$ cat src/rtl/cpu_pkg.sv
// Shared CPU constants: opcodes and the memory-stage state encoding.
// Imported by the pipeline stages.
package cpu_pkg;

  localparam logic [5:0] LW     = 6'b100011;
  localparam logic [5:0] SW     = 6'b101011;
  localparam logic [5:0] ALU_OP = 6'b000000;
  localparam logic [5:0] ADDI   = 6'b001000;
  localparam logic [5:0] BEQ    = 6'b000100;
  localparam logic [5:0] BNE    = 6'b000101;

  localparam logic [31:0] NOP = 32'b0;

  typedef enum logic {
    IDLE = 1'b0,
    BUSY = 1'b1
  } state_t;

  function automatic logic is_mem_op(input logic [5:0] op);
    return (op == LW) || (op == SW);
  endfunction

endpackage

$ cat src/rtl/stall_timer.sv
// BUSY-cycle counter for the memory stage.
// expired is high during the TIMEOUT-th enabled cycle after a clear.
module stall_timer #(
  parameter int TIMEOUT = 255
) (
  input  logic clk,
  input  logic reset,
  input  logic clear,
  input  logic enable,
  output logic expired
);

  localparam logic [7:0] LAST = 8'(TIMEOUT - 1);

  logic [7:0] count;

  always_ff @(posedge clk or posedge reset) begin
    if (reset) begin
      count <= 8'd0;
    end else if (clear) begin
      count <= 8'd0;
    end else if (enable) begin
      count <= count + 8'd1;
    end
  end

  assign expired = (count == LAST);

endmodule

$ cat src/rtl/mem_access_stage.sv
// MEM stage: passes ALU results through, runs lw/sw on a
// ready-strobed bus with a BUSY timeout.
module mem_access_stage
  import cpu_pkg::*;
#(
  parameter int TIMEOUT = 255
) (
  input  logic        clk,
  input  logic        reset,
  input  logic [31:0] result,
  input  logic [31:0] inst_EX,
  input  logic [31:0] wdata,
  output logic        data_stall,
  output logic [31:0] inst_MEM,
  output logic [31:0] wback,
  output logic        mem_req,
  output logic        mem_we,
  output logic [31:0] mem_addr,
  output logic [31:0] mem_wdata,
  input  logic        mem_ready,
  input  logic [31:0] mem_rdata,
  output logic        bus_err
);

  state_t      state;
  state_t      state_nxt;
  logic [31:0] inst_q;
  logic        we_q;
  logic        is_mem;
  logic        start;
  logic        busy;
  logic        expired;

  assign is_mem = is_mem_op(inst_EX[31:26]);
  assign busy   = (state == BUSY);
  assign start  = (state == IDLE) && is_mem;

  stall_timer #(
    .TIMEOUT(TIMEOUT)
  ) u_timer (
    .clk    (clk),
    .reset  (reset),
    .clear  (start),
    .enable (busy),
    .expired(expired)
  );

  always_ff @(posedge clk or posedge reset) begin
    if (reset) begin
      state <= IDLE;
    end else begin
      state <= state_nxt;
    end
  end

  always_comb begin
    state_nxt = state;
    unique case (state)
      IDLE: if (is_mem) state_nxt = BUSY;
      BUSY: if (mem_ready || expired) state_nxt = IDLE;
      default: state_nxt = IDLE;
    endcase
  end

  always_comb begin
    data_stall = start || (busy && !mem_ready);
    mem_req    = busy;
    mem_we     = busy && we_q;
    bus_err    = busy && expired && !mem_ready;
  end

  // mem_ready wins over a same-cycle timeout
  always_ff @(posedge clk or posedge reset) begin
    if (reset) begin
      inst_q    <= NOP;
      we_q      <= 1'b0;
      mem_addr  <= 32'd0;
      mem_wdata <= 32'd0;
      inst_MEM  <= NOP;
      wback     <= 32'd0;
    end else if (!busy) begin
      if (is_mem) begin
        inst_q    <= inst_EX;
        we_q      <= (inst_EX[31:26] == SW);
        mem_addr  <= {result[31:2], 2'b00};
        mem_wdata <= wdata;
        inst_MEM  <= NOP;
        wback     <= 32'd0;
      end else begin
        inst_MEM <= inst_EX;
        wback    <= result;
      end
    end else if (mem_ready) begin
      inst_MEM <= inst_q;
      wback    <= we_q ? mem_addr : mem_rdata;
    end else if (expired) begin
      inst_MEM <= NOP;
      wback    <= 32'd0;
    end
  end

endmodule

$ cat config.mk
export PLATFORM = asap7
export DESIGN_NAME = mem_access_stage
export DESIGN_NICKNAME = d
export VERILOG_FILES = /design/src/rtl/cpu_pkg.sv /design/src/rtl/stall_timer.sv /design/src/rtl/mem_access_stage.sv
export SDC_FILE = /design/constraint.sdc
export NUM_CORES = 1
export LEC_CHECK = 0
export ABC_CLOCK_PERIOD_IN_PS = 555
export BUFFER_PORTS_ARGS = -buffer_cell BUFx2_ASAP7_75t_R
export CORE_MARGIN = 1
export CORE_UTILIZATION = 54
export CORNER = BC
export DETAILED_ROUTE_END_ITERATION = 16
export GPL_ROUTABILITY_DRIVEN = 0
export PLACE_DENSITY_LB_ADDON = 0.15
export SYNTH_ARGS = -nofsm -noshare
export SYNTH_HDL_FRONTEND = slang
export SYNTH_HIERARCHICAL = 1
export SYNTH_MINIMUM_KEEP_SIZE = 0
export SYNTH_SLANG_ARGS = --single-unit
$ cat constraint.sdc
# times in ps, capacitances in fF
create_clock -name clk -period 555 [get_ports clk]
set_input_delay 138.75 -clock clk [delete_from_list [all_inputs] [get_ports clk]]
set_output_delay 138.75 -clock clk [all_outputs]
set_load 5 [all_outputs]
==> impl_metrics.yaml, run 1 <==
power:
  clkPwrFrac_pct: 26.4
  ir_drop_mv: 3.03
  power.total_mw: 1.50
  p_sw_share_pct: 36.3
  internal_power_mw: 0.954
  switching_power_mw: 0.545
  cellPowerDensity_nw_per_um2: 9830
  cellLeakagePower_nw: 68.0
  seq_power_share_pct: 38.0
  pwr-share-comb_pct: 35.7
cts:
  clk_pin_slew_ps: 13
  post_cts.repair.setup_buffers: 0
  cts.path.max_buffers: 2
  cts-root-buf: "BUFx4"
  cts_tree: "built"
  cts_buffers: 17
  cts_max_level: 4
  clock_sink_count: 168
  postCtsHoldBufs: 0
  cts_resized: 0
  clock_latency_ps: 64
worst_setup_path:
  arrival_ps: 288
  crit_top_cell: "BUFx2"
  cpPeakStageDelay_ps: 32
  end_kind: "output pin"
  path_cells: "BUFx2 -> AND4x2 -> NAND2x2 -> INVx2 -> AO21x1 -> BUFx2"
  crit_fanout: 21
  cp-start-kind: "primary input"
  worstPathRequired_ps: 416
  crit_type: "primary input to output pin"
  crit_slowest_cell: "INVx2"
timing:
  tightest_slew_ps: 223
  setup_viol: 0
  hold_slack_ps: 40.3
  finalHoldViolCount: 0
  slew_violations: 0
  rsz0062_at_grt: "no"
  max_slew_margin_pct: 30.4
  min_period_ps: 427
  fmax_ghz: 2.34
  post-route-period-util_pct: 77.0
  setup_tns_ps: 0
  clock-skew-final_ps: 5.01
hold_path:
  hold_class: "flip-flop to flip-flop"
die:
  pin_count: 263
  start_util_pct: 54.6
  die-area_sq_um: 289
  core_area_sq_um: 222
  dieHeight_microns: 17.0
  fp-row-count: 55
  dieWidth_microns: 17.0
yosys:
  ys_ff_latch: 168
  yosysWarnings: 33
  ys_seq_area_share_pct: 52.5
  synth.distinct_cells: 33
  avgSynthCellArea_sq_um: 0.141
  synth.cell_area_sq_um: 121
  syn_inst: 862
routing:
  drc: 0
  first_pass_iters: 4
  wl_per_cell_microns: 2.05
  viasPerCell: 6.90
  vias: 9477
  drt_iter0_drc: 237
  m2Wirelength_microns: 941
  postRouteAntennaNets: 0
  wl_mm: 2.82
  top_layer_used: "M5"
  m4_wirelength_microns: 409
  dr_wl_m3_mm: 1.33
global_route:
  first_global_vias: 8772
  grt-ovfl-total: 0
  grt_max_degree: 94
  grt_pass1_wl_mm: 4.44
  track_usage_pct: 12.0
finish:
  diodes: 0
  fillerInstances: 1241
  area_growth_syn_to_layout_pct: 25.7
  drive_gt1_share_pct: 35.1
  nets: 1381
run:
  cap_viol_max_count: 0
placed_design:
  dp_hpwl_mm: 1.91
  port_buffers: 260
run_status:
  status: "complete, no violations"
## per-layer routing
metal,up-vias,GRT usage [%]
M6,0,0
M1,3447,-
M3,801,22.9
M7,-,0
M4,169,5.24
M2,5060,27.5
M5,0,3.79
## Yosys cell counts, drive strengths merged
cell,count,share of area (%)
AND2,32,2.3
AND3,7,0.50
AND4,3,0.26
AND5,2,0.19
AO21,122,8.8
AO221,3,0.36
AO31,1,0.19
AO32,59,5.7
AOI21,5,0.48
AOI211,1,0.14
BUF,68,4.8
DFFASRHQN,168,52
INV,172,6.2
NAND2,32,2.4
NOR2,38,2.7
NOR3,2,0.26
OA21,89,7.5
OA211,2,0.19
OA31,4,0.72
OAI21,3,0.29
OR2,5,0.36
OR3,36,2.6
OR4,2,0.18
OR5,2,0.19
TIEHI,2,0.072
TIELO,1,0.036
XNOR2,1,0.13
## state kept, by name, indices dropped and copies added (netlist names)
name and cells:
inst_MEM 32, inst_q 32, mem_addr 30, mem_req 1, mem_wdata 32, u_timer/count 8
wback 32, we_q 1
## worst paths after layout
path | startpoint | endpoint | slack [ps] | depth (start not counted)
max | inst_EX[27] | data_stall | 128 | 6
min | inst_q[29] | inst_q[29] | 40 | 1
max reg2reg | u_timer/count[2] | wback[23] | 222 | 7
min reg2reg | inst_q[29] | inst_q[29] | 40 | 1
max in group asynchronous | reset | wback[16] | 345 | 3
min in group asynchronous | reset | u_timer/count[0] | 91 | 2
## layout make-up
class | count | area, sq um | area share, %
multi-input combinational | 451 | 44.4 | 29.1
inverter | 172 | 7.57 | 4.96
clock inverter | 15 | 2.83 | 1.85
timing repair buffer | 270 | 20.1 | 13.2
clock buffer | 17 | 3.37 | 2.21
sequential | 168 | 63.7 | 41.8
tie | 170 | 7.44 | 4.87
tap | 110 | 3.21 | 2.10
## cell families (layout without fill, tap and decap cells)
logic type,count (synthesis),after routing,share of synthesized area (%)
compound gates,289,289,24.3
buf+inv,240,474,11.0
simple gates,161,161,12.0
xor+xnor,1,1,0.132
other cells,3,170,0.108
flops,168,168,52.5
## power groups by stage
| stage | Sequential [mW] | Clock (mW) | Combinational (mW) |
|---|---|---|---|
| after CTS | 0.569 | 0.397 | 0.535 |
| after global routing | 0.574 | 0.411 | 0.557 |
| after floorplan | 0.572 | 0 | 0.433 |
| after detailed placement | 0.578 | 0 | 0.534 |
| after global placement | 0.577 | 0 | 0.530 |
| final | 0.569 | 0.395 | 0.535 |
## per-stage QoR
stage	setup WS, ps	std cells	utilization [%]	instance area (sq um)
6_report	128	1373	68.7	153
3_3_place_gp	133	1340	65.8	146
5_1_grt	122	1373	68.7	153
4_1_cts	130	1373	68.7	153
3_5_place_dp	130	1341	65.9	146
2_1_floorplan	116	1029	-	129
## worst max-delay path, delay by kind of cell
family | cells | cell delay, ps
buf+inv | 3 | 66
compound gates | 1 | 17
simple gates | 2 | 58
## placed cells by master (no fill, tap or decap), drive strengths merged, types with 4 or more instances in the layout
master and n:
AND2 32, AND3 7, AO21 122, AO32 59, AOI21 5, BUF 287, CKINVDC 6, DFFASRHQN 168
INV 181, NAND2 32, NOR2 38, OA21 89, OA31 4, OR2 5, OR3 36, TIEHI 168
Power figures use the tool's default switching activity.
==> inputs of run 2 (changes only) <==
--- a/config.mk
+++ b/config.mk
@@ -5,7 +5,7 @@
 export SDC_FILE = /design/constraint.sdc
 export NUM_CORES = 1
 export LEC_CHECK = 0
-export ABC_CLOCK_PERIOD_IN_PS = 555
+export ABC_CLOCK_PERIOD_IN_PS = 440
 export BUFFER_PORTS_ARGS = -buffer_cell BUFx2_ASAP7_75t_R
 export CORE_MARGIN = 1
 export CORE_UTILIZATION = 54
==> constraint.sdc (replaced) <==
# times in ps, capacitances in fF
create_clock -name clk -period 440 [get_ports clk]
set_input_delay 110 -clock clk [delete_from_list [all_inputs] [get_ports clk]]
set_output_delay 110 -clock clk [all_outputs]
set_load 5 [all_outputs]
==> impl_metrics.yaml, run 2 (same netlist as run 1, synthesis figures left out) <==
routing:
  dr_wl_m3_mm: 1.37
  top_layer_used: "M5"
  m2Wirelength_microns: 909
  first_pass_iters: 4
  postRouteAntennaNets: 0
  m4_wirelength_microns: 452
  wl_mm: 2.87
  drc: 0
  viasPerCell: 6.87
  drt_iter0_drc: 356
  wl_per_cell_microns: 2.09
  vias: 9456
worst_setup_path:
  reg2reg_slack_ps: 134
  crit_buf_inv: 2
  end_kind: "output pin"
  arrival_ps: 288
  rr_startpoint: "u_timer/count[2]"
  cpPeakStageDelay_ps: 73
  rr_worst_depth: 7
  path_cells: "AND4x2 -> NAND2x2 -> INVx2 -> AO21x1 -> BUFx2"
  crit_family: "simple AND/OR/NAND/NOR gates"
  crit_type: "flip-flop to output pin"
  crit_slowest_cell: "DFFASRHQNx1"
  r2r-end: "wback[30]"
  crit_fanout: 28
  worstPathRequired_ps: 330
  cp-start-kind: "flip-flop"
hold_path:
  min_path_cells: 1
  hold_class: "flip-flop to flip-flop"
  min_from: "inst_q[29]"
  min_to: "inst_q[29]"
timing:
  setup_tns_ps: 0
  clock-skew-final_ps: 3.72
  finalHoldViolCount: 0
  tightest_slew_ps: 229
  setup_viol: 0
  fmax_ghz: 2.51
  slew_violations: 0
  max_slew_margin_pct: 28.4
  post-route-period-util_pct: 90.6
  min_period_ps: 398
  hold_slack_ps: 39.9
  rsz0062_at_grt: "no"
die:
  dieWidth_microns: 17.0
  fp-row-count: 55
  core_area_sq_um: 222
  dieHeight_microns: 17.0
  die-area_sq_um: 289
  pin_count: 263
  start_util_pct: 54.6
cts:
  post_cts.repair.setup_buffers: 0
  cts-root-buf: "BUFx4"
  clock_latency_ps: 62
  cts_buffers: 17
  clock_sink_count: 168
  cts_resized: 0
  postCtsHoldBufs: 0
  cts_tree: "built"
  clk_pin_slew_ps: 13
  cts_max_level: 4
  cts.path.max_buffers: 2
global_route:
  grt_pass1_wl_mm: 4.41
  track_usage_pct: 12.0
  first_global_vias: 8842
  grt-ovfl-total: 0
  grt_max_degree: 94
power:
  ir_drop_mv: 3.88
  cellPowerDensity_nw_per_um2: 12400
  cellLeakagePower_nw: 68.2
finish:
  final_common_cell: "BUFx2"
  nets: 1384
  area_growth_syn_to_layout_pct: 25.4
  drive_gt1_share_pct: 35.2
  final_cell_mix: "BUFx2 (261), INVx1 (170), DFFASRHQNx1 (168), TIEHIx1 (168), AO21x1 (122)"
  diodes: 0
placed_design:
  dp_hpwl_mm: 1.96
  port_buffers: 260
run_status:
  status: "complete, no violations"
run:
  cap_viol_max_count: 0
-- run 2: changes by cell type in the layout (fill, tap and decap cells not counted), sizes merged --
cell / previous run / this run
CKINVDC: 6 / 3
INV: 181 / 182
BUF: 287 / 292
-- run 2: layout make-up --
class	count	area, sq um
Inverter	172	7.57
Fill cell	1265	70.0
Tap cell	110	3.21
Multi-Input combinational cell	451	44.4
Clock buffer	19	3.62
Tie cell	170	7.44
Clock inverter	13	1.94
Sequential cell	168	63.7
Timing Repair Buffer	273	20.3
-- run 2: worst register-to-register path: cells and delay by family (launching register included) --
| kind | cells | stage delay (ps) |
|---|---|---|
| AND/OR/NAND/NOR | 4 | 141 |
| AO/OA/AOI/OAI | 1 | 19 |
| flip-flops | 1 | 61 |
| buffers and inverters | 2 | 70 |
-- run 2: where the power goes --
group	internal, mW	switching (mW)
Combinational	0.314	0.366
Sequential	0.651	0.0667
Clock	0.250	0.246
-- run 2: how the worst max path moves through the flow --
stage | from | end | slack, ps | depth (start not counted)
after floorplan | reset | inst_MEM[0] | 30 | 1
after global placement | inst_EX[26] | data_stall | 66 | 6
after detailed placement | inst_EX[26] | data_stall | 66 | 6
after CTS | mem_req | data_stall | 41 | 5
after global routing | mem_req | data_stall | 32 | 5
final | mem_req | data_stall | 42 | 5
-- run 2: metrics by stage --
stage	setup WS (ps)	util [%]	std cells	instance area (sq um)	total power [mW]
2_1_floorplan	29.6	-	1029	129	1.27
3_5_place_dp	66.0	66.0	1344	147	1.40
6_report	41.6	68.5	1376	152	1.89
3_3_place_gp	65.7	66.0	1344	147	1.40
5_1_grt	32.0	68.5	1376	152	1.94
4_1_cts	40.9	68.5	1376	152	1.89
-- run 2: routing by layer --
metal / up-vias / track usage [%]
M3: 813 / 23.2
M4: 172 / 5.99
M2: 5018 / 26.5
M1: 3453 / -
M7: - / 0
M6: 0 / 0
M5: 0 / 3.90
==> inputs of run 3 (changes only) <==
--- a/config.mk
+++ b/config.mk
@@ -8,7 +8,7 @@
 export ABC_CLOCK_PERIOD_IN_PS = 440
 export BUFFER_PORTS_ARGS = -buffer_cell BUFx2_ASAP7_75t_R
 export CORE_MARGIN = 1
-export CORE_UTILIZATION = 54
+export CORE_UTILIZATION = 50
 export CORNER = BC
 export DETAILED_ROUTE_END_ITERATION = 16
 export GPL_ROUTABILITY_DRIVEN = 0
==> impl_metrics.yaml, run 3 (same netlist as run 1, synthesis figures left out) <==
finish:
  final_common_cell: "BUFx2"
  diodes: 0
  drive_gt1_share_pct: 35.2
  final_cell_mix: "BUFx2 (261), INVx1 (170), DFFASRHQNx1 (168), TIEHIx1 (168), AO21x1 (122)"
  fillerInstances: 1388
  nets: 1384
  area_growth_syn_to_layout_pct: 25.3
  utilization_pct: 63.6
worst_setup_path:
  crit_type: "flip-flop to output pin"
  cp-start-kind: "flip-flop"
  end_kind: "output pin"
  arrival_ps: 259
  crit_fanout: 7
  worstPathRequired_ps: 330
global_route:
  grt_max_degree: 94
  first_global_vias: 8836
  grt_pass1_wl_mm: 4.44
  track_usage_pct: 11.3
  grt-ovfl-total: 0
timing:
  rsz0062_at_grt: "no"
  setup_viol: 0
  min_period_ps: 369
  clock-skew-final_ps: 5.53
  post-route-period-util_pct: 83.8
  finalHoldViolCount: 0
  tightest_slew_ps: 200
  setup_tns_ps: 0
  max_slew_margin_pct: 37.5
  slew_violations: 0
  fmax_ghz: 2.71
die:
  die-area_sq_um: 309
  fp-row-count: 57
  core_area_sq_um: 239
  dieHeight_microns: 17.6
  pin_count: 263
  start_util_pct: 50.7
  dieWidth_microns: 17.6
cts:
  post_cts.repair.setup_buffers: 0
  clock_sink_count: 168
  cts_tree: "built"
  clock_latency_ps: 64
  postCtsHoldBufs: 0
  clk_pin_slew_ps: 13
  cts.path.max_buffers: 2
  cts-root-buf: "BUFx4"
  cts_max_level: 4
  cts_buffers: 17
  cts_resized: 0
run_status:
  status: "complete, no violations"
routing:
  m4_wirelength_microns: 379
  drt_iter0_drc: 246
  postRouteAntennaNets: 0
  m2Wirelength_microns: 951
  vias: 9406
  first_pass_iters: 4
  drc: 0
  viasPerCell: 6.82
  wl_mm: 2.90
  wl_per_cell_microns: 2.10
  dr_wl_m3_mm: 1.41
power:
  cellPowerDensity_nw_per_um2: 12500
  switching_power_mw: 0.668
  cellLeakagePower_nw: 68.6
  seq_power_share_pct: 37.7
  ir_drop_mv: 5.27
  clkPwrFrac_pct: 26.9
  pwr-share-comb_pct: 35.4
  internal_power_mw: 1.24
  p_sw_share_pct: 35.1
placed_design:
  dp_hpwl_mm: 1.95
  port_buffers: 260
hold_path:
  hold_class: "flip-flop to flip-flop"
run:
  cap_viol_max_count: 0
-- run 3: worst paths after layout --
check / from / end / slack, ps / cells after the start
worst min register to register: inst_q[29] / inst_q[29] / 41 / 1
worst max register to register: u_timer/count[2] / inst_MEM[3] / 142 / 7
min in group asynchronous: reset / u_timer/count[7] / 60 / 2
max in group asynchronous: reset / inst_MEM[19] / 246 / 3
worst min-delay path: inst_q[29] / inst_q[29] / 41 / 1
worst max-delay path: u_timer/count[2] / bus_err / 71 / 5
-- run 3: metal layers --
| metal | vias to the layer above | global-route usage (%) | share of wire, % |
|---|---|---|---|
| M1 | 3453 | - | - |
| M2 | 5079 | 24.3 | 33 |
| M3 | 698 | 22.8 | 49 |
| M4 | 176 | 4.90 | 13 |
| M5 | 0 | 3.93 | 5.4 |
| M6 | 0 | 0 | 0 |
| M7 | - | 0 | 0 |
-- run 3: per-stage QoR --
stage	cell area (sq um)	hold slack, ps	cells	setup slack (ps)	total power [mW]
after floorplan	129	37.8	1029	29.6	1.27
after global placement	147	39.3	1347	77.7	1.40
after detailed placement	147	40.1	1348	79.3	1.40
after CTS	152	40.3	1380	70.9	1.91
after global routing	152	42.5	1380	65.4	1.96
final	152	40.7	1380	71.4	1.90
-- run 3: final cells by class --
class	count	area, sq um	area share [%]
sequential	168	63.7	41.9
multi-input combinational	451	44.4	29.2
timing repair buffer	273	20.4	13.4
inverter	172	7.57	4.97
tie	170	7.44	4.89
clock buffer	21	4.08	2.68
tap	114	3.32	2.19
clock inverter	11	1.24	0.815
-- run 3: critical path: stages (launching register included) --
cell and delay, ps:
DFFASRHQNx1 60, OR5x1 40, OR4x2 32, INVx1 21, AND3x1 20, BUFx2 20
-- run 3: power groups by stage --
stage	clock, mW	sequential [mW]	combinational [mW]
floorplan	0	0.722	0.547
global placement	0	0.727	0.671
detailed placement	0	0.728	0.675
CTS	0.515	0.718	0.677
global route	0.532	0.723	0.702
finish	0.512	0.718	0.675
